Note: the PDK is modified. The flow below ran on ASAP7 with modified .lib files, in which the cells' delays, pin capacitances and power were randomly rescaled. The results are therefore not those of the original ASAP7. The other PDK files (.lef, .gds, wire RC) are unchanged.

--- src/rtl/count_monitor_pkg.sv ---
// Shared types and default sizes for the count_monitor checker.
package count_monitor_pkg;

    localparam int DEF_WIDTH  = 4;
    localparam int DEF_WRAP_W = 8;

    // Event kinds reported on the event port.
    typedef enum logic [1:0] {
        EVT_NONE     = 2'b00,
        EVT_TOP      = 2'b01,
        EVT_BOTTOM   = 2'b10,
        EVT_STEP_ERR = 2'b11
    } evt_code_t;

    // INIT captures a reference sample; TRACK checks every step against it.
    typedef enum logic {
        ST_INIT  = 1'b0,
        ST_TRACK = 1'b1
    } state_t;

endpackage

--- src/rtl/count_monitor_evt_slot.sv ---
// One-entry valid/ready event holding register. A new event loads when the
// slot is empty or drains on the same edge; otherwise it is dropped and the
// sticky overflow flag is raised while the held entry stays untouched.
module evt_slot
    import count_monitor_pkg::*;
#(
    parameter int WIDTH = DEF_WIDTH
) (
    input  logic             clk,
    input  logic             rst_n,
    input  logic             clear,
    input  logic             in_valid,
    input  evt_code_t        in_code,
    input  logic [WIDTH-1:0] in_data,
    input  logic             evt_ready,
    output logic             evt_valid,
    output logic [1:0]       evt_code,
    output logic [WIDTH-1:0] evt_data,
    output logic             ovf
);

    logic xfer;
    logic load;
    logic drop;

    assign xfer = evt_valid && evt_ready;
    assign load = in_valid && (!evt_valid || xfer);
    assign drop = in_valid && evt_valid && !xfer;

    // Slot contents: load on room, drain on transfer, flag drops.
    always_ff @(posedge clk or negedge rst_n) begin
        if (!rst_n) begin
            evt_valid <= 1'b0;
            evt_code  <= 2'b00;
            evt_data  <= '0;
            ovf       <= 1'b0;
        end else if (clear) begin
            evt_valid <= 1'b0;
            evt_code  <= 2'b00;
            evt_data  <= '0;
            ovf       <= 1'b0;
        end else begin
            if (load) begin
                evt_valid <= 1'b1;
                evt_code  <= in_code;
                evt_data  <= in_data;
            end else if (xfer) begin
                evt_valid <= 1'b0;
            end
            if (drop) begin
                ovf <= 1'b1;
            end
        end
    end

endmodule

--- src/rtl/count_monitor.sv ---
// Step checker for an up/down counter: verifies each sample is a legal +/-1
// move from the previous one, reports TOP/BOTTOM/STEP_ERR events, counts
// legal wraps (saturating) and keeps sticky error status.
module count_monitor
    import count_monitor_pkg::*;
#(
    parameter int WIDTH  = DEF_WIDTH,
    parameter int WRAP_W = DEF_WRAP_W
) (
    input  logic              clk,
    input  logic              rst_n,
    input  logic [WIDTH-1:0]  count,
    input  logic              mode,
    input  logic              clear,
    output logic              evt_valid,
    input  logic              evt_ready,
    output logic [1:0]        evt_code,
    output logic [WIDTH-1:0]  evt_data,
    output logic [WRAP_W-1:0] wrap_cnt,
    output logic              err,
    output logic              ovf
);

    localparam logic [WIDTH-1:0]  MAX_VAL  = {WIDTH{1'b1}};
    localparam logic [WRAP_W-1:0] WRAP_MAX = {WRAP_W{1'b1}};

    state_t            state;
    state_t            next_state;
    logic [WIDTH-1:0]  prev;
    logic              mode_q;
    logic [WIDTH-1:0]  expected;
    logic              step_err;
    logic              top_hit;
    logic              bottom_hit;
    logic              wrap_hit;
    logic              new_valid;
    evt_code_t         new_code;
    logic [WRAP_W-1:0] wrap_q;
    logic              err_q;

    // FSM state register.
    always_ff @(posedge clk or negedge rst_n) begin
        if (!rst_n) begin
            state <= ST_INIT;
        end else begin
            state <= next_state;
        end
    end

    // Next state and step classification; nothing is flagged in INIT or
    // on a clearing edge, so those edges raise no event and count no wrap.
    always_comb begin
        next_state = ST_TRACK;
        expected   = mode_q ? (prev - 1'b1) : (prev + 1'b1);
        step_err   = 1'b0;
        top_hit    = 1'b0;
        bottom_hit = 1'b0;
        wrap_hit   = 1'b0;
        new_code   = EVT_NONE;
        if (clear) begin
            next_state = ST_INIT;
        end else if (state == ST_TRACK) begin
            step_err   = (count != expected);
            top_hit    = !step_err && !mode_q && (count == MAX_VAL);
            bottom_hit = !step_err &&  mode_q && (count == '0);
            wrap_hit   = !step_err && ((!mode_q && (count == '0)) ||
                                       ( mode_q && (count == MAX_VAL)));
        end
        if (step_err) begin
            new_code = EVT_STEP_ERR;
        end else if (top_hit) begin
            new_code = EVT_TOP;
        end else if (bottom_hit) begin
            new_code = EVT_BOTTOM;
        end
    end

    assign new_valid = (new_code != EVT_NONE);

    // Reference sample and its direction; resyncs to the observed value on
    // every edge, including after a step error.
    always_ff @(posedge clk or negedge rst_n) begin
        if (!rst_n) begin
            prev   <= '0;
            mode_q <= 1'b0;
        end else begin
            prev   <= count;
            mode_q <= mode;
        end
    end

    // Saturating wrap counter and sticky step-error flag.
    always_ff @(posedge clk or negedge rst_n) begin
        if (!rst_n) begin
            wrap_q <= '0;
            err_q  <= 1'b0;
        end else if (clear) begin
            wrap_q <= '0;
            err_q  <= 1'b0;
        end else begin
            if (wrap_hit && (wrap_q != WRAP_MAX)) begin
                wrap_q <= wrap_q + 1'b1;
            end
            if (step_err) begin
                err_q <= 1'b1;
            end
        end
    end

    evt_slot #(
        .WIDTH (WIDTH)
    ) u_evt_slot (
        .clk       (clk),
        .rst_n     (rst_n),
        .clear     (clear),
        .in_valid  (new_valid),
        .in_code   (new_code),
        .in_data   (count),
        .evt_ready (evt_ready),
        .evt_valid (evt_valid),
        .evt_code  (evt_code),
        .evt_data  (evt_data),
        .ovf       (ovf)
    );

    assign wrap_cnt = wrap_q;
    assign err      = err_q;

endmodule

--- config.mk ---
export PLATFORM = asap7
export DESIGN_NAME = count_monitor
export DESIGN_NICKNAME = d
export VERILOG_FILES = /design/src/rtl/count_monitor_pkg.sv /design/src/rtl/count_monitor_evt_slot.sv /design/src/rtl/count_monitor.sv
export SDC_FILE = /design/constraint.sdc
export NUM_CORES = 1
export LEC_CHECK = 0
export ABC_AREA = 1
export BC_NLDM_LIB_FILES = /design/modified/asap7sc7p5t_AO_RVT_FF_nldm_211120.lib /design/modified/asap7sc7p5t_INVBUF_RVT_FF_nldm_220122.lib /design/modified/asap7sc7p5t_OA_RVT_FF_nldm_211120.lib /design/modified/asap7sc7p5t_SIMPLE_RVT_FF_nldm_211120.lib /design/modified/asap7sc7p5t_SEQ_RVT_FF_nldm_220123.lib
export BUFFER_PORTS_ARGS = -buffer_cell BUFx2_ASAP7_75t_R
export CAP_MARGIN = 20
export CORE_UTILIZATION = 33
export CORNER = BC
export CTS_CLUSTER_SIZE = 30
export DETAILED_ROUTE_END_ITERATION = 10
export PLACE_DENSITY_LB_ADDON = 0.1
export RECOVER_POWER = 100
export SLEW_MARGIN = 20
export SYNTH_ARGS = -nofsm -noshare
export SYNTH_HDL_FRONTEND = slang
export SYNTH_SLANG_ARGS = --single-unit
--- constraint.sdc ---
# times in ps, capacitances in fF
create_clock -name clk -period 430 [get_ports clk]
set_clock_uncertainty 15 [all_clocks]
set_input_delay 0 -clock clk [delete_from_list [all_inputs] [get_ports clk]]
set_output_delay 0 -clock clk [all_outputs]
set_load 2 [all_outputs]
--- asap7_excerpts/config.mk ---
# From asap7/config.mk (excerpt)
# A value set with ?= is a default, which the design's own settings replace.
export DONT_USE_CELLS          = *x1p*_ASAP7* *xp*_ASAP7*
export DONT_USE_CELLS          += SDF* ICG*
export MIN_ROUTING_LAYER       ?= M2
export MIN_CLK_ROUTING_LAYER   ?= M4
export MAX_ROUTING_LAYER       ?= M7
--- asap7_excerpts/tech.lef ---
# From asap7/lef/asap7_tech_1x_201209.lef (excerpt)
LAYER M1
  TYPE ROUTING ;
  DIRECTION VERTICAL ;
  PITCH 0.036 ;
  WIDTH 0.018 ;
END M1
LAYER M2
  TYPE ROUTING ;
  DIRECTION HORIZONTAL ;
  WIDTH 0.018 ;
  PITCH 0.045 0.036 ;
END M2
LAYER M3
  TYPE ROUTING ;
  DIRECTION VERTICAL ;
  PITCH 0.036 ;
  WIDTH 0.018 ;
END M3
LAYER M4
  TYPE ROUTING ;
  DIRECTION HORIZONTAL ;
  PITCH 0.048 ;
  WIDTH 0.024 ;
END M4
LAYER M5
  TYPE ROUTING ;
  DIRECTION VERTICAL ;
  PITCH 0.048 ;
  WIDTH 0.024 ;
END M5
LAYER M6
  TYPE ROUTING ;
  DIRECTION HORIZONTAL ;
  PITCH 0.064 ;
  WIDTH 0.032 ;
END M6
LAYER M7
  TYPE ROUTING ;
  DIRECTION VERTICAL ;
  PITCH 0.064 ;
  WIDTH 0.032 ;
  TYPE ROUTING ;
  DIRECTION VERTICAL ;
END M7
# From asap7/lef/asap7sc7p5t_28_R_1x_220121a.lef (excerpt)
SITE asap7sc7p5t
  CLASS CORE ;
  SIZE 0.054 BY 0.270 ;
END asap7sc7p5t
--- asap7_excerpts/setRC.tcl ---
# From asap7/setRC.tcl (excerpt)
# kohm/um and fF/um, for estimates until the routed wires are extracted.
set_layer_rc -layer M2 -resistance 4.62311E-02 -capacitance 1.84542E-01
set_layer_rc -layer M3 -resistance 3.63251E-02 -capacitance 1.53955E-01
set_layer_rc -layer M4 -resistance 2.03083E-02 -capacitance 1.89434E-01
set_layer_rc -layer M5 -resistance 1.93005E-02 -capacitance 1.71593E-01
set_layer_rc -layer M6 -resistance 1.18619E-02 -capacitance 1.76146E-01
set_layer_rc -layer M7 -resistance 1.25311E-02 -capacitance 1.47030E-01
set_wire_rc -signal -resistance 3.23151E-02 -capacitance 1.73323E-01
set_wire_rc -clock -resistance 5.13971E-02 -capacitance 1.44549E-01
--- asap7_excerpts/modified/cells.lib ---
/* modified .lib: these are not the original PDK's values */
/* Excerpt of the modified library that the flow read. Cells: for some kinds of gate, the type with
   the most total area after synthesis of the first run. It also covers part of the worst setup path
   after layout of the first run. Delay tables are given for some arcs of that path, cut to the rows
   and columns near its slews and loads. Where several tables fit an arc's edges, the slowest sets
   its delay; tables that set no delay on this path are left out. Further tables are examples, with
   their first few index points only. Units and nominal conditions, the same in each file, are given
   once. Everything else is left out. */
/* /design/modified/asap7sc7p5t_AO_RVT_FF_nldm_211120.lib (modified) */
library (asap7sc7p5t_AO_RVT_FF_nldm_211120) {
  delay_model : table_lookup;
  capacitive_load_unit (1,ff);
  leakage_power_unit : "1pW";
  time_unit : "1ps";
  voltage_unit : "1V";
  nom_voltage : 0.77;
  lu_table_template (delay_template_7x7_x1) {
    variable_1 : input_net_transition;
    variable_2 : total_output_net_capacitance;
  }
  power_lut_template (power_template_7x7_x1) {
    variable_1 : input_transition_time;
    variable_2 : total_output_net_capacitance;
  }
  cell (AOI21x1_ASAP7_75t_R) {
    area : 0.11664;
    leakage_power () {
      value : 91.2956;
    }
    pin (Y) {
      direction : output;
      function : "(!A1 * !B) + (!A2 * !B)";
      timing () {
        related_pin : "A2";
        timing_sense : negative_unate;
        timing_type : combinational;
        cell_rise (delay_template_7x7_x1) {
          index_1 ("5, 10, 20");
          index_2 ("2.88, 5.76, 11.52");
          values ( \
            "9.59154, 14.9288, 25.5776", \
            "10.4834, 15.8182, 26.5137", \
            "12.2369, 17.6244, 28.3044" \
          );
        }
      }
      internal_power () {
        related_pin : "B";
        when : "(!A1 * !A2)";
        rise_power (power_template_7x7_x1) {
          index_1 ("5, 10");
          index_2 ("0.36, 0.72");
          values ( \
            "0.331296, 0.336174", \
            "0.325721, 0.328427" \
          );
        }
      }
    }
    pin (A1) {
      direction : input;
      capacitance : 1.153;
    }
    pin (A2) {
      direction : input;
      capacitance : 1.01349;
    }
    pin (B) {
      direction : input;
      capacitance : 1.15471;
    }
  }
}
/* /design/modified/asap7sc7p5t_INVBUF_RVT_FF_nldm_220122.lib (modified) */
library (asap7sc7p5t_INVBUF_RVT_FF_nldm_211120) {
  lu_table_template (delay_template_7x7_x1) {
    variable_1 : input_net_transition;
    variable_2 : total_output_net_capacitance;
  }
  cell (BUFx12f_ASAP7_75t_R) {
    area : 0.26244;
    leakage_power () {
      value : 474.893;
    }
    pin (Y) {
      direction : output;
      function : "A";
      timing () {
        related_pin : "A";
        timing_sense : positive_unate;
        timing_type : combinational;
        cell_rise (delay_template_7x7_x1) {
          index_1 ("5, 10");
          index_2 ("5.76, 11.52");
          values ( \
            "14.0057, 16.2184", \
            "15.8152, 18.023" \
          );
        }
      }
    }
    pin (A) {
      direction : input;
      capacitance : 2.21149;
    }
  }
  cell (INVx1_ASAP7_75t_R) {
    area : 0.04374;
    leakage_power () {
      value : 28.0499;
    }
    pin (Y) {
      direction : output;
      function : "!A";
      timing () {
        related_pin : "A";
        timing_sense : negative_unate;
        timing_type : combinational;
        cell_fall (delay_template_7x7_x1) {
          index_1 ("40, 80, 160");
          index_2 ("1.44, 2.88, 5.76");
          values ( \
            "12.8865, 18.5074, 26.9774", \
            "16.3597, 23.7808, 35.2706", \
            "20.3989, 30.3563, 45.3853" \
          );
        }
      }
    }
    pin (A) {
      direction : input;
      capacitance : 0.724739;
    }
  }
}
/* /design/modified/asap7sc7p5t_OA_RVT_FF_nldm_211120.lib (modified) */
library (asap7sc7p5t_OA_RVT_FF_nldm_211120) {
  lu_table_template (delay_template_7x7_x1) {
    variable_1 : input_net_transition;
    variable_2 : total_output_net_capacitance;
  }
  cell (OA21x2_ASAP7_75t_R) {
    area : 0.10206;
    pin (Y) {
      direction : output;
      function : "(A1 * B) + (A2 * B)";
      timing () {
        related_pin : "A1";
        timing_sense : positive_unate;
        timing_type : combinational;
        cell_rise (delay_template_7x7_x1) {
          index_1 ("5, 10, 20, 40");
          index_2 ("1.44, 2.88");
          values ( \
            "13.7287, 15.95", \
            "15.0115, 17.2333", \
            "17.471, 19.6699", \
            "21.0758, 23.3297" \
          );
        }
      }
    }
    pin (A1) {
      direction : input;
      capacitance : 0.531787;
    }
    pin (A2) {
      direction : input;
      capacitance : 0.557701;
    }
    pin (B) {
      direction : input;
      capacitance : 0.547236;
    }
  }
  cell (OAI21x1_ASAP7_75t_R) {
    area : 0.11664;
    leakage_power () {
      value : 141.025;
    }
    pin (Y) {
      direction : output;
      function : "(!A1 * !A2) + (!B)";
    }
    pin (A1) {
      direction : input;
      capacitance : 1.06572;
    }
    pin (A2) {
      direction : input;
      capacitance : 0.927871;
    }
    pin (B) {
      direction : input;
      capacitance : 1.18585;
    }
  }
}
/* /design/modified/asap7sc7p5t_SIMPLE_RVT_FF_nldm_211120.lib (modified) */
library (asap7sc7p5t_SIMPLE_RVT_FF_nldm_250407) {
  lu_table_template (delay_template_7x7) {
    variable_1 : input_net_transition;
    variable_2 : total_output_net_capacitance;
  }
  power_lut_template (power_template_7x7) {
    variable_1 : input_transition_time;
    variable_2 : total_output_net_capacitance;
  }
  cell (AND2x2_ASAP7_75t_R) {
    area : 0.08748;
    cell_leakage_power : 141.654;
    leakage_power () {
      value : 141.654;
    }
    pin (Y) {
      direction : output;
      function : "(A * B)";
      timing () {
        related_pin : "A";
        timing_sense : positive_unate;
        timing_type : combinational;
        cell_rise (delay_template_7x7) {
          index_1 ("5, 10");
          index_2 ("1.44, 2.88");
          values ( \
            "19.2043, 22.4927", \
            "20.4862, 23.7714" \
          );
        }
      }
    }
    pin (A) {
      direction : input;
      capacitance : 0.656011;
    }
    pin (B) {
      direction : input;
      capacitance : 0.669333;
    }
  }
  cell (NAND2x1_ASAP7_75t_R) {
    area : 0.08748;
    cell_leakage_power : 122.678;
    leakage_power () {
      value : 122.678;
    }
    pin (Y) {
      direction : output;
      function : "(!A) + (!B)";
      timing () {
        related_pin : "B";
        timing_sense : negative_unate;
        timing_type : combinational;
        cell_rise (delay_template_7x7) {
          index_1 ("40, 80");
          index_2 ("1.44, 2.88, 5.76, 11.52");
          values ( \
            "13.9318, 18.6951, 26.1469, 38.7474", \
            "18.9167, 25.161, 35.0252, 50.0764" \
          );
        }
      }
      internal_power () {
        related_pin : "B";
        rise_power (power_template_7x7) {
          index_1 ("5, 10, 20");
          index_2 ("0.72, 1.44, 2.88");
          values ( \
            "0.189064, 0.206708, 0.222852", \
            "0.172438, 0.187746, 0.205551", \
            "0.16656, 0.175718, 0.188003" \
          );
        }
      }
    }
    pin (A) {
      direction : input;
      capacitance : 0.873974;
    }
    pin (B) {
      direction : input;
      capacitance : 0.875246;
    }
  }
  cell (NOR2x1_ASAP7_75t_R) {
    area : 0.08748;
    cell_leakage_power : 43.5793;
    leakage_power () {
      value : 43.5793;
    }
    pin (Y) {
      direction : output;
      function : "(!A * !B)";
      timing () {
        related_pin : "B";
        timing_sense : negative_unate;
        timing_type : combinational;
        cell_rise (delay_template_7x7) {
          index_1 ("5, 10, 20, 40");
          index_2 ("1.44, 2.88, 5.76, 11.52, 23.04");
          values ( \
            "6.82443, 10.0793, 16.4679, 29.1414, 54.4446", \
            "8.10989, 11.3913, 17.8038, 30.5005, 55.8195", \
            "10.2362, 14.0768, 20.5211, 33.243, 58.5901", \
            "12.991, 18.0059, 25.8775, 38.7997, 64.1004" \
          );
        }
      }
    }
    pin (A) {
      direction : input;
      capacitance : 0.926024;
    }
    pin (B) {
      direction : input;
      capacitance : 0.938561;
    }
  }
  cell (OR4x1_ASAP7_75t_R) {
    area : 0.10206;
    cell_leakage_power : 116.776;
    leakage_power () {
      value : 116.776;
    }
    pin (Y) {
      direction : output;
      function : "(A) + (B) + (C) + (D)";
      timing () {
        related_pin : "A";
        timing_sense : positive_unate;
        timing_type : combinational;
        cell_rise (delay_template_7x7) {
          index_1 ("5, 10, 20");
          index_2 ("0.72, 1.44, 2.88");
          values ( \
            "8.9615, 10.8118, 14.2819", \
            "10.2419, 12.0945, 15.5747", \
            "12.007, 13.8965, 17.4064" \
          );
        }
      }
    }
    pin (A) {
      direction : input;
      capacitance : 0.56496;
    }
    pin (B) {
      direction : input;
      capacitance : 0.527735;
    }
    pin (C) {
      direction : input;
      capacitance : 0.526607;
    }
    pin (D) {
      direction : input;
      capacitance : 0.542181;
    }
  }
  cell (TIEHIx1_ASAP7_75t_R) {
    area : 0.04374;
    cell_leakage_power : 1.26268;
    leakage_power () {
      value : 1.26268;
    }
    pin (H) {
      direction : output;
      function : "1";
    }
  }
  cell (XOR2x1_ASAP7_75t_R) {
    area : 0.17496;
    cell_leakage_power : 211.904;
    leakage_power () {
      value : 211.904;
    }
    pin (Y) {
      direction : output;
      function : "(A * !B) + (!A * B)";
      timing () {
        related_pin : "B";
        timing_sense : positive_unate;
        timing_type : combinational;
        when : "!A";
        cell_rise (delay_template_7x7) {
          index_1 ("5, 10, 20");
          index_2 ("1.44, 2.88, 5.76, 11.52");
          values ( \
            "13.5935, 16.8007, 23.1004, 35.7313", \
            "14.7025, 17.9564, 24.3201, 37.0147", \
            "16.4599, 19.7844, 26.236, 39.028" \
          );
        }
      }
    }
    pin (A) {
      direction : input;
      capacitance : 1.78547;
    }
    pin (B) {
      direction : input;
      capacitance : 1.78177;
    }
  }
}
/* /design/modified/asap7sc7p5t_SEQ_RVT_FF_nldm_220123.lib (modified) */
library (asap7sc7p5t_SEQ_RVT_FF_nldm_220123) {
  lu_table_template (delay_template_7x7) {
    variable_1 : input_net_transition;
    variable_2 : total_output_net_capacitance;
  }
  power_lut_template (passive_power_template_7x1) {
    variable_1 : input_transition_time;
  }
  cell (DFFASRHQNx1_ASAP7_75t_R) {
    area : 0.37908;
    leakage_power () {
      value : 286.006;
    }
    pin (QN) {
      direction : output;
      function : "IQN";
      timing () {
        related_pin : "CLK";
        timing_sense : non_unate;
        timing_type : rising_edge;
        cell_rise (delay_template_7x7) {
          index_1 ("20, 40");
          index_2 ("11.52, 23.04, 46.08");
          values ( \
            "95.8924, 134.29, 210.199", \
            "100.793, 139.215, 215.001" \
          );
        }
      }
    }
    pin (CLK) {
      direction : input;
      capacitance : 0.513215;
      internal_power () {
        when : "(!D * !RESETN * !SETN * !QN)";
        rise_power (passive_power_template_7x1) {
          index_1 ("5, 10");
          values ( \
            "0.398055, 0.392295" \
          );
        }
      }
    }
    pin (D) {
      direction : input;
      capacitance : 0.635898;
    }
    pin (RESETN) {
      direction : input;
      capacitance : 0.818967;
    }
    pin (SETN) {
      direction : input;
      capacitance : 1.18775;
    }
    ff (IQN,IQNN) {
      clear : "!SETN";
      clocked_on : "CLK";
      next_state : "!D";
      preset : "!RESETN";
    }
  }
}
# results with the modified .lib
# After elaboration in Yosys (flattened, before gate mapping)
# Index checks and enable logic that the tools add are counted.
# op_classes
n_addsub	3
eq_ne	3
reduce_logical	25
mux	26
# ops
op	count
$mux 1	16
$mux 8	2
$logic_and 1x1->1	12
$mux 4	3
$mux 2	5
$reduce_bool 2->1	5
$add 8x1->8 const B	1
$ne 8x8->1 const B	1
$add 4x1->4 const B	1
$eq 4x4->1 const B	1
$logic_not 1->1	4
$logic_not 4->1	1
$ne 4x4->1	1
$sub 4x1->4 const B	1
$reduce_bool 3->1	1
$logic_or 1x1->1	2
# totals
elab_cells	66
ff_bits	23
out_inout_bits	17

# Longest topological paths before layout
# Gate-level depths: netlist of the first run.
# depth
depth_word	16
depth_mapped	12
ltp_nobuf	11

# By module
# From an unflattened synthesis of the first run, not the netlist that was laid out.
# unflattened
cells_unflattened	206
hier_area_um2	26.638
# by_module_without_submodules
mod	cells_per_inst	instances	area_per_inst_um2	seq_area_each_um2
count_monitor	150	1	19.202	5.686
evt_slot	56	1	7.436	3.033

# Least setup slack after synthesis of the first run
# OpenSTA, ideal clock, no wires.
# synth_timing
kind	register -> register
startpoint	register mode_q
endpoint	register wrap_q[0] (netlist: wrap_cnt[0])
path_stages_with_launch	10
setup_slack_ps	205.8
arrival_time_ps	190.6
required_ps	396.4
synth_period_minus_slack_ps	224.2
setup_time_ps	18.6
cell_sequence	DFFASRHQNx1 -> BUFx6f -> XOR2x1 -> XOR2x2 -> XOR2x1 -> NAND2x2 -> NOR2x2 -> BUFx12f -> AO21x1 -> AOI21x1
# synth_between
elab_chain_cells	8
elab_cells_between_ends	12
# synth_lines
item	line	text
start, declared	count_monitor.sv:30	logic mode_q;
start signal, assigned	count_monitor.sv:88	mode_q <= mode;
$mux 4 / $logic_not 1->1 (equally long branches)	count_monitor.sv:54, count_monitor.sv:66	
$ne 4x4->1 / $logic_and 1x1->1 (equally long branches)	count_monitor.sv:63, count_monitor.sv:66	
$logic_not 1->1 / $logic_or 1x1->1 (equally long branches)	count_monitor.sv:66	wrap_hit = !step_err && ((!mode_q && (count == '0)) ||
$logic_and 1x1->1 *	count_monitor.sv:66	
$mux 1 *	count_monitor.sv:62	end else if (state == ST_TRACK) begin
$mux 1 *	count_monitor.sv:60	if (clear) begin
$logic_and 1x1->1 *	count_monitor.sv:101	if (wrap_hit && (wrap_q != WRAP_MAX)) begin
$reduce_bool 2->1 (no line) *	-	
end signal, assigned	count_monitor.sv:102	wrap_q <= wrap_q + 1'b1;
end, declared	count_monitor.sv:38	logic [WRAP_W-1:0] wrap_q;
# Every way passes the cells marked *; elsewhere a longest branch is shown, timed or not.
# A chain may end at the register's enable or synchronous reset.

# Final worst setup path of the first run
# layout_timing
startpoint	register mode_q
endpoint	register wrap_q[7] (netlist: wrap_cnt[7])
# Same word-level chain as after synthesis.

# The excerpt's cells in the synthesized netlist of the first run
# synth_cells_by_type
lib_cell	count	area_um2
DFFASRHQNx1	23	8.719
NAND2x1	28	2.449
AOI21x1	19	2.216
INVx1	37	1.618
OAI21x1	13	1.516
NOR2x1	10	0.875
XOR2x1	2	0.350
OR4x1	3	0.306
AND2x2	3	0.262
BUFx12f	1	0.262
OA21x2	2	0.204
TIEHIx1	1	0.044
other types (12)	24	3.237
total	166	22.060

# Worst setup path after layout of the first run, arc by arc
# With extracted wires. A load is pins plus wire; the timer also models wire resistance, so a delay can differ from the table's value at that load.
# layout_launch
kind	register -> register
launch_clk_at_ps	43.0
# layout_arcs
lib_cell	arc	edges	wire_delay_in_ps	input_transition_ps	fanout	load_cap_fF	cell_delay_ps
DFFASRHQNx1	CLK to QN	rise to rise	0.0	35.6	11	11.80	99.8
INVx1	A to Y	rise to fall	1.0	100.6	6	5.71	37.4
NAND2x1	B to Y	fall to rise	0.5	49.6	3	3.29	21.3
NAND2x1	A to Y	rise to fall	0.1	25.9	1	1.09	7.4
AOI21x1	A2 to Y	fall to rise	0.1	10.9	2	3.12	11.0
XOR2x1	B to Y	rise to rise	0.3	17.3	2	2.96	19.4
NAND2x2	A to Y	rise to fall	0.2	20.6	2	2.14	7.0
NOR2x1	B to Y	fall to rise	0.1	9.1	13	13.00	32.6
INVx1	A to Y	rise to fall	1.9	70.6	2	2.11	18.7
NOR2x1	B to Y	fall to rise	0.1	25.1	2	1.68	11.6
OA21x2	A1 to Y	rise to rise	0.1	15.1	1	0.70	15.1
# layout_capture
arrival_time_ps	328.8
required_ps	444.9
setup_slack_ps	116.1

# results with the modified .lib
==> results.json, run 1 <==
{
  "yosysTopAreaCellShare_pct": 39.5,
  "ios": 26,
  "postLayoutCellArea_um2": 29.4,
  "p_int_mw": 0.0995,
  "grt_max_degree": 24,
  "initial_utilization_pct": 34.8,
  "first_iter_violations": 35,
  "powerDensity_nw_per_um2": 5280,
  "hold_path.class": "input pin to flop",
  "cts_buffers": 3,
  "vias": 1635,
  "max_slew_margin_pct": 68.5,
  "worst_pin_slew_ps": 101,
  "drive_above_1_share_pct": 32.3,
  "grt_pass1_wl_um": 713,
  "synth.top_cells.by_area": "DFFASRHQNx1, NAND2x1, AOI21x1",
  "drcViolationCount": 0,
  "hold_viol": 0,
  "yosysWarnings": 1,
  "ys_types": 24,
  "holdWs_ps": 2.33,
  "clock_sink_count": 23,
  "path_max_fanout": 13,
  "maxSlewViolCount": 0,
  "rows": 29,
  "finalSetupViolCount": 0,
  "syn_avg_cell_area_um2": 0.133,
  "ys_top_cells_by_count": "INVx1, NAND2x1, DFFASRHQNx1",
  "die_h_um": 10.2,
  "gp_congestion": 0.505,
  "p_leak_nw": 17.3,
  "synth_most_common_cell": "INVx1",
  "path_cells": "INVx1 -> NAND2x1 -> NAND2x1 -> AOI21x1 -> XOR2x1 -> NAND2x2 -> NOR2x1 -> INVx1 -> NOR2x1 -> OA21x2",
  "htreeDepth": 1,
  "die_width_um": 10.2,
  "synth_fa_ha_area_share_pct": 0,
  "fin_cells": 315,
  "grt_pass1_vias": 1618,
  "postPlaceCellArea_um2": 25.9,
  "dp.cells": 266,
  "synth_compound_area_share_pct": 25.0,
  "status": "completed",
  "synth_flop_cell": "DFFASRHQNx1",
  "ir_worst_vdd_mv": 1.11,
  "clk_latency_ps": 43,
  "worstSetupPathType": "flop to flop",
  "required_ps": 445,
  "synth_simple_gate_area_share_pct": 21.2,
  "grt_overflow": 0,
  "cts_setup_buffers": 0,
  "netlist_instances": 166,
  "dr.pass1.iters": 3,
  "nets": 267,
  "syn2layout_area_growth_pct": 33.4,
  "root_buffer": "BUFx2",
  "yosysTopAreaCell": "DFFASRHQNx1",
  "sw_frac_of_total_pct": 35.9,
  "power_frac_clock_pct": 23.8,
  "end_kind": "flop",
  "seq_power_share_pct": 47.2,
  "clk_path_buf_depth": 2,
  "power.switching_mw": 0.0557,
  "path_clk_slew_ps": 36,
  "synth-seq-cells": 23,
  "synth_xor_area_share_pct": 3.77,
  "tns_ps": 0,
  "synth_comb_area_leader": "compound AO/OA/AOI/OAI gates",
  "synth-seq-area-share_pct": 39.5,
  "totalWireLength_um": 414,
  "wl_per_cell_um": 1.31,
  "dieArea_um2": 104,
  "rsz0062_at_grt": "false",
  "diodes": 0,
  "netlist_area_um2": 22.1,
  "finalCritPeriodShare_pct": 73.0,
  "min_period_ps": 314,
  "dp_hpwl_um": 304,
  "crit_arrival_ps": 329,
  "cpMaxStageDelayCell": "DFFASRHQNx1",
  "cpPeakStageDelay_ps": 100,
  "nFillCells": 358,
  "ant_nets": 0,
  "startpoint_type": "flop",
  "max_cap_viol_count": 0,
  "max_freq_ghz": 3.19,
  "core_area_um2": 63.4,
  "port_buffers": 25,
  "cts_tree": "done",
  "comb_power_share_pct": 29.0,
  "grt_util_all_layers_pct": 5.41,
  "routed_via_density": 5.19,
  "synthArstFlopShare_pct": 100
}
flip-flops by register name, summed over array words and instances (netlist names):
signal / flops
state: 1
err: 1
mode_q: 1
u_evt_slot.evt_data: 4
u_evt_slot.ovf: 1
u_evt_slot.evt_valid: 1
wrap_cnt: 8
prev: 4
u_evt_slot.evt_code: 2
cells in the final DEF, fill, tap and decap left out:
| master | n |
|---|---|
| XNOR2x2 | 1 |
| AO22x1 | 1 |
| NAND3x1 | 3 |
| AOI22x1 | 1 |
| DFFASRHQNx1 | 23 |
| XOR2x2 | 2 |
| AND2x2 | 3 |
| OR4x1 | 3 |
| NAND2x1 | 28 |
| BUFx4 | 1 |
| OAI21x1 | 13 |
| AO21x1 | 5 |
| TIEHIx1 | 23 |
| XOR2x1 | 2 |
| AOI211x1 | 5 |
| OA21x2 | 2 |
| NAND2x2 | 1 |
| INVx1 | 37 |
| NOR2x1 | 11 |
| AOI21x1 | 19 |
| BUFx2 | 73 |
metrics by stage:
step / utilization [%] / power [mW] / worst slack [ps]
after floorplan: - / 0.105 / 206
after global placement: 40.8 / 0.113 / 142
after detailed placement: 40.8 / 0.113 / 139
after CTS: 46.3 / 0.157 / 125
after global routing: 46.4 / 0.161 / 106
final: 46.4 / 0.155 / 116
logic make-up (layout without fill, tap and decap cells):
kind of cell / Yosys count / in the layout
buf+inv: 42 / 111
xor+xnor: 5 / 5
simple gates: 49 / 49
flops: 23 / 23
other cells: 1 / 23
compound gates: 46 / 46
final cells by class:
type | instances | area (um2) | share of cell area [%]
clock buffers | 4 | 0.321 | 1.09
tie cells | 23 | 1.01 | 3.42
well taps | 58 | 1.69 | 5.75
multi-input cells | 100 | 11.0 | 37.3
flip-flops and latches | 23 | 8.72 | 29.6
inverters | 37 | 1.62 | 5.50
repair buffers | 70 | 5.10 | 17.3
what timing repair did:
| item | CTS | global route |
|---|---|---|
| hold buffers | 43 | 2 |
| gates resized for setup | 0 | 0 |
| hold endpoints to repair | 46 | 2 |
per-layer routing:
metal	vias to the layer above	wire, um	GRT usage [%]
M2	892	177	12.7
M4	17	23	1.53
M3	55	199	10.5
M6	0	0	0
M7	-	0	0
M5	0	13	1.68
M1	671	-	-
final timing paths:
check | startpoint | to | slack (ps) | cells past startpoint
worst max-delay path | mode_q | wrap_cnt[7] | 116 | 10
worst min-delay path | count[2] | prev[2] | 2 | 5
worst max register to register | mode_q | wrap_cnt[7] | 116 | 10
worst min register to register | u_evt_slot.evt_code[0] | u_evt_slot.evt_code[0] | 32 | 1
max in group asynchronous | rst_n | wrap_cnt[1] | 360 | 6
min in group asynchronous | rst_n | u_evt_slot.evt_data[3] | 12 | 6
critical path: cells and delay by family (launching register included):
kind                      cells  cell delay, ps
AOI/OAI and AO/OA             2              26
xor gates and xnor gates      1              19
buffers and inverters         2              56
DFF                           1             100
and+or+nand+nor               5              80
power groups by stage:
| stage | logic (mW) | clock network (mW) | registers (mW) |
|---|---|---|---|
| final | 0.0450 | 0.0370 | 0.0733 |
| after CTS | 0.0450 | 0.0383 | 0.0734 |
| after global routing | 0.0478 | 0.0398 | 0.0737 |
| after floorplan | 0.0305 | 0 | 0.0743 |
| after detailed placement | 0.0376 | 0 | 0.0754 |
| after global placement | 0.0374 | 0 | 0.0754 |
(Power assumes the default switching activity.)
==> run 2, diff against run 1 <==
clock period = 250 ps   (was 430 ps; I/O delays follow)
# results with the modified .lib
==> run 2 against run 1 <==
Net effect: clock power increased by 71%; final cell count shrank 0.95%; non-clock buffer count shrank 3; critical path type unchanged; critical endpoint is now wrap_cnt[6]; largest cell class unchanged.
==> results.json, run 2 (synthesis results as in run 1) <==
{
  "status": "completed",
  "utilization_pct": 46.4,
  "max_freq_ghz": 4.19,
  "power_frac_clock_pct": 23.7,
  "rsz0062_at_grt": "false",
  "holdPathStages": 5,
  "crit_buf_inv": 2,
  "vias": 1654,
  "p_leak_nw": 17.4,
  "initial_utilization_pct": 34.8,
  "r2r_slack_ps": 11,
  "hold_path.class": "input pin to flop",
  "nets": 264,
  "maxSlewViolCount": 0,
  "die_width_um": 10.2,
  "worst_pin_slew_ps": 91.8,
  "min_period_ps": 239,
  "diodes": 0,
  "drcViolationCount": 0,
  "root_buffer": "BUFx2",
  "dieArea_um2": 104,
  "rows": 29,
  "min_to": "wrap_cnt[2]",
  "die_h_um": 10.2,
  "clk_path_buf_depth": 2,
  "tns_ps": 0,
  "cts_setup_buffers": 0,
  "clock_sink_count": 23,
  "final_common_cell": "BUFx2",
  "finalSetupViolCount": 0,
  "path_max_fanout": 10,
  "hold_viol": 0,
  "grt_overflow": 0,
  "core_area_um2": 63.4,
  "grt_util_all_layers_pct": 5.44,
  "totalWireLength_um": 418,
  "crit_arrival_ps": 251,
  "cts_tree": "done",
  "cp_top_family": "flip-flops",
  "path_cells": "BUFx6f -> XOR2x1 -> XOR2x2 -> XOR2x1 -> NAND2x2 -> NOR2x2 -> BUFx6f -> NAND2x1 -> AOI211x1",
  "max_slew_margin_pct": 71.3,
  "ant_nets": 0,
  "seq_area_um2": 8.72,
  "cts_buffers": 3,
  "seq_power_share_pct": 46.9,
  "hold_start": "clear",
  "sw_frac_of_total_pct": 35.9,
  "startpoint_type": "flop",
  "required_ps": 262,
  "wl_per_cell_um": 1.34,
  "syn2layout_area_growth_pct": 33.3,
  "grt_max_degree": 24,
  "comb_power_share_pct": 29.4,
  "worstSetupPathType": "flop to flop",
  "ir_worst_vdd_mv": 2.65,
  "finalCritPeriodShare_pct": 95.6,
  "grt_pass1_wl_um": 713,
  "p_int_mw": 0.171,
  "end_kind": "flop",
  "htreeDepth": 1,
  "ios": 26,
  "grt_pass1_vias": 1572,
  "port_buffers": 25,
  "gp_congestion": 0.506,
  "r2r_end": "wrap_cnt[6]",
  "nFillCells": 365,
  "dr.pass1.iters": 3,
  "rr_worst_depth": 9,
  "cpPeakStageDelay_ps": 62,
  "drive_above_1_share_pct": 31.9,
  "multi_input_area_um2": 11.0,
  "routed_via_density": 5.30,
  "path_clk_slew_ps": 35,
  "regToRegStartpoint": "mode_q",
  "max_cap_viol_count": 0,
  "cpMaxStageDelayCell": "DFFASRHQNx1",
  "dp_hpwl_um": 316,
  "mostFrequentLayoutCells": "BUFx2, INVx1, NAND2x1",
  "power.switching_mw": 0.0956,
  "powerDensity_nw_per_um2": 9050,
  "clk_latency_ps": 42,
  "largest_reg_flops": 8,
  "first_iter_violations": 28
}
-- run 2: tightest hold or removal path: cells and delay by family --
kind	cells	cell delay, ps
buffers and inverters	4	69
AO/OA/AOI/OAI	1	9
-- run 2: per-stage QoR --
step                      power, mW  worst slack [ps]  hold slack [ps]  area (um2)  instances
after floorplan               0.180              25.8            -36.1        23.0        188
after global placement        0.195              20.1            -14.0        26.2        268
after detailed placement      0.195              19.7            -14.0        26.2        268
after CTS                     0.269              11.8            0.833        29.4        312
after global routing          0.277              2.32           0.0644        29.4        312
final                         0.266              11.1             1.64        29.4        312
-- run 2: power groups by stage --
stage | combinational, mW | sequential, mW | clock [mW]
6_report | 0.0783 | 0.125 | 0.0631
5_1_grt | 0.0829 | 0.126 | 0.0687
2_1_floorplan | 0.0525 | 0.128 | 0
3_5_place_dp | 0.0669 | 0.128 | 0
3_3_place_gp | 0.0662 | 0.128 | 0
4_1_cts | 0.0788 | 0.125 | 0.0651
-- run 2: final cells by class --
cell class | instances | share of cell area [%]
inverter | 37 | 5.50
tap | 58 | 5.75
sequential | 23 | 29.6
timing repair buffer | 67 | 17.1
tie | 23 | 3.42
multi-input combinational | 100 | 37.5
clock buffer | 4 | 1.09
-- run 2: how the worst max path moves through the flow --
stage / to / slack (ps) / cells past startpoint / from
floorplan: wrap_cnt[0] / 26 / 9 / mode_q
global placement: wrap_cnt[7] / 20 / 9 / mode_q
detailed placement: wrap_cnt[7] / 20 / 9 / mode_q
CTS: u_evt_slot.evt_data[3] / 12 / 11 / mode_q
global route: u_evt_slot.evt_data[3] / 2 / 11 / mode_q
finish: wrap_cnt[6] / 11 / 9 / mode_q
-- run 2: layer usage --
layer / GRT usage [%] / vias to the layer above / routed length, um / part of all wire [%]
M7: 0 / - / 0 / 0
M2: 12.3 / 903 / 169 / 40
M3: 11.1 / 68 / 207 / 50
M1: - / 666 / - / -
M5: 1.60 / 0 / 13 / 3.1
M6: 0 / 0 / 0 / 0
M4: 1.49 / 17 / 28 / 6.7
-- run 2: timing repair --
| item | 4_1_cts | 5_1_grt |
|---|---|---|
| hold endpoints to repair | 46 | 0 |
| hold buffers | 40 | 0 |
| resized for setup | 0 | 0 |
| endpoints found under the setup margin | 0 | 0 |
==> run 3, diff against run 2 <==
ABC_AREA = not set   (was 1)
# results with the modified .lib
==> run 3 against run 2 <==
Net effect: the run now ends with negative setup slack unresolved; worst hold slack better by 4.5 ps; via count down 1.5%; largest power group unchanged; register-to-register slack worse by 15 ps; global-route usage up 0.15 points; flip-flop and latch count unchanged; largest cell class unchanged; sequential power about the same; critical path depth down 2; critical path type unchanged.
==> results.json, run 3 <==
{
  "hold_path.class": "input pin to flop",
  "synth_flop_cell": "DFFASRHQNx1",
  "nets": 252,
  "drcViolationCount": 0,
  "yosysTopAreaCell": "DFFASRHQNx1",
  "gp_congestion": 0.550,
  "ys_types": 31,
  "required_ps": 262,
  "totalWireLength_um": 415,
  "cpMaxStageDelayCell": "DFFASRHQNx1",
  "place_ws_ps": -6.94,
  "cts_buffers": 3,
  "htreeDepth": 1,
  "hold_viol": 0,
  "die_h_um": 9.75,
  "worstSetupPathType": "flop to flop",
  "max_cap_viol_count": 0,
  "drive_above_1_share_pct": 49.6,
  "netlist_instances": 138,
  "mostFrequentLayoutCells": "BUFx2, INVx1, DFFASRHQNx1, TIEHIx1, BUFx3",
  "routed_via_density": 5.47,
  "max_slew_margin_pct": 70.8,
  "wl_m2_um": 166,
  "core_area_um2": 58.4,
  "dieArea_um2": 95.1,
  "rr_worst_depth": 7,
  "wl_m4_um": 23,
  "port_buffers": 25,
  "rows": 28,
  "grt_overflow": 0,
  "first_iter_violations": 16,
  "synth-seq-cells": 23,
  "syn2layout_area_growth_pct": 45.9,
  "ys_top_cells_by_count": "INVx1, DFFASRHQNx1, OA21x2",
  "yosysTopAreaCellShare_pct": 43.9,
  "syn_avg_cell_area_um2": 0.144,
  "route.m3.wl_um": 210,
  "clk_path_buf_depth": 2,
  "setup_ws_ps": -4.17,
  "violations": "negative setup slack",
  "synth-seq-area-share_pct": 43.9,
  "crit_arrival_ps": 266,
  "yosysWarnings": 1,
  "p_leak_nw": 18.5,
  "holdWs_ps": 6.16,
  "wl_per_cell_um": 1.39,
  "power_mw": 0.269,
  "finalSetupViolCount": 6,
  "maxSlewViolCount": 0,
  "diodes": 0,
  "grt_pass1_wl_um": 700,
  "ios": 26,
  "synth.top_cells.by_area": "DFFASRHQNx1, INVx1, OA21x2",
  "powerDensity_nw_per_um2": 9290,
  "end_kind": "flop",
  "dp_hpwl_um": 295,
  "vias": 1629,
  "grt_util_all_layers_pct": 5.59,
  "startpoint_type": "flop",
  "clk_latency_ps": 43,
  "ant_nets": 0,
  "synth_most_common_cell": "INVx1",
  "r2r_slack_ps": -4,
  "dr.pass1.iters": 3,
  "initial_utilization_pct": 34.0,
  "worst_pin_slew_ps": 93.4,
  "grt_pass1_vias": 1568,
  "max_freq_ghz": 3.93,
  "finalCritPeriodShare_pct": 102,
  "clock_sink_count": 23,
  "synthArstFlopShare_pct": 100,
  "root_buffer": "BUFx2",
  "holdPathStages": 5,
  "netlist_area_um2": 19.8,
  "ir_worst_vdd_mv": 2.48,
  "largest_reg_flops": 8,
  "final_common_cell": "BUFx2",
  "grt_max_degree": 24,
  "cpPeakStageDelay_ps": 69,
  "rsz0062_at_grt": "true",
  "path_clk_slew_ps": 35,
  "path_cells": "XOR2x1 -> OR4x1 -> AND4x2 -> OR3x1 -> OR3x2 -> OR5x1 -> AOI21x1",
  "min_period_ps": 254,
  "status": "finished with violations",
  "path_max_fanout": 6,
  "die_width_um": 9.75,
  "cts_tree": "done"
}
==> run 3: changes by cell type in the layout (fill, tap and decap cells not counted), moves of 8 or more <==
| cell | delta |
|---|---|
| AOI21x1 | -16 |
| BUFx3 | +17 |
| INVx1 | -11 |
| NAND2x1 | -23 |
| NOR2x1 | -8 |
| OA21x2 | +8 |
==> run 3: cell type report <==
class	instances	area, um2
clock buffer	4	0.321
fill	364	29.4
inverter	26	1.14
multi-input combinational	84	9.91
sequential	23	8.72
tap	56	1.63
tie	23	1.01
timing repair buffer	82	6.23
==> run 3: path summary, 6_finish.rpt <==
check	start	end
setup / recovery	mode_q	wrap_cnt[7]
hold / removal	count[0]	prev[0]
setup reg to reg	mode_q	wrap_cnt[7]
hold reg to reg	err	err
max in group asynchronous	rst_n	wrap_cnt[3]
min in group asynchronous	rst_n	u_evt_slot.ovf
==> run 3: cell families (layout without fill, tap and decap cells) <==
logic type / count (synthesis) / after routing / synth area share (%)
other: 1 / 23 / 0.220
buffers and inverters: 31 / 112 / 8.01
AO/OA/AOI/OAI: 30 / 31 / 19.4
AND/OR/NAND/NOR: 47 / 47 / 23.5
flip-flops: 23 / 23 / 43.9
XOR/XNOR: 6 / 6 / 4.92
==> run 3: timing repair <==
action,4_1_cts,5_1_grt
setup endpoints to repair,8,12
hold buffers,38,0
hold endpoints to repair,41,0
pin swaps,7,4
resized for setup,3,0
setup buffers,5,2
cloned,1,0
==> run 3: power by group <==
part,switching [mW],internal [mW]
combinational,0.0402,0.0374
clock,0.0430,0.0199
sequential,0.00596,0.122
==> run 3: per-stage QoR <==
step | utilization [%] | cells | cell area, um2 | setup TNS, ps
floorplan | - | 160 | 20.8 | -5.77
global placement | 42.6 | 248 | 24.9 | -12.0
detailed placement | 42.6 | 248 | 24.9 | -19.4
CTS | 49.5 | 296 | 28.9 | -14.7
global route | 49.6 | 298 | 29.0 | -78.4
finish | 49.6 | 298 | 29.0 | -15.2
==> run 3: metal layers <==
metal  track usage (%)  up-vias  share of wire [%]
M1                   -      649                  -
M2                12.4      905                 40
M3                11.4       55                 51
M4                1.52       20                5.5
M5                1.76        0                3.6
M6                   0        0                  0
M7                   0        -                  0
==> run 3: worst max-delay path, delay by kind of cell, from the launching register on <==
kind / cells / cell delay, ps
AND/OR/NAND/NOR: 5 / 122
flip-flops: 1 / 69
XOR/XNOR: 1 / 24
AO/OA/AOI/OAI: 1 / 7
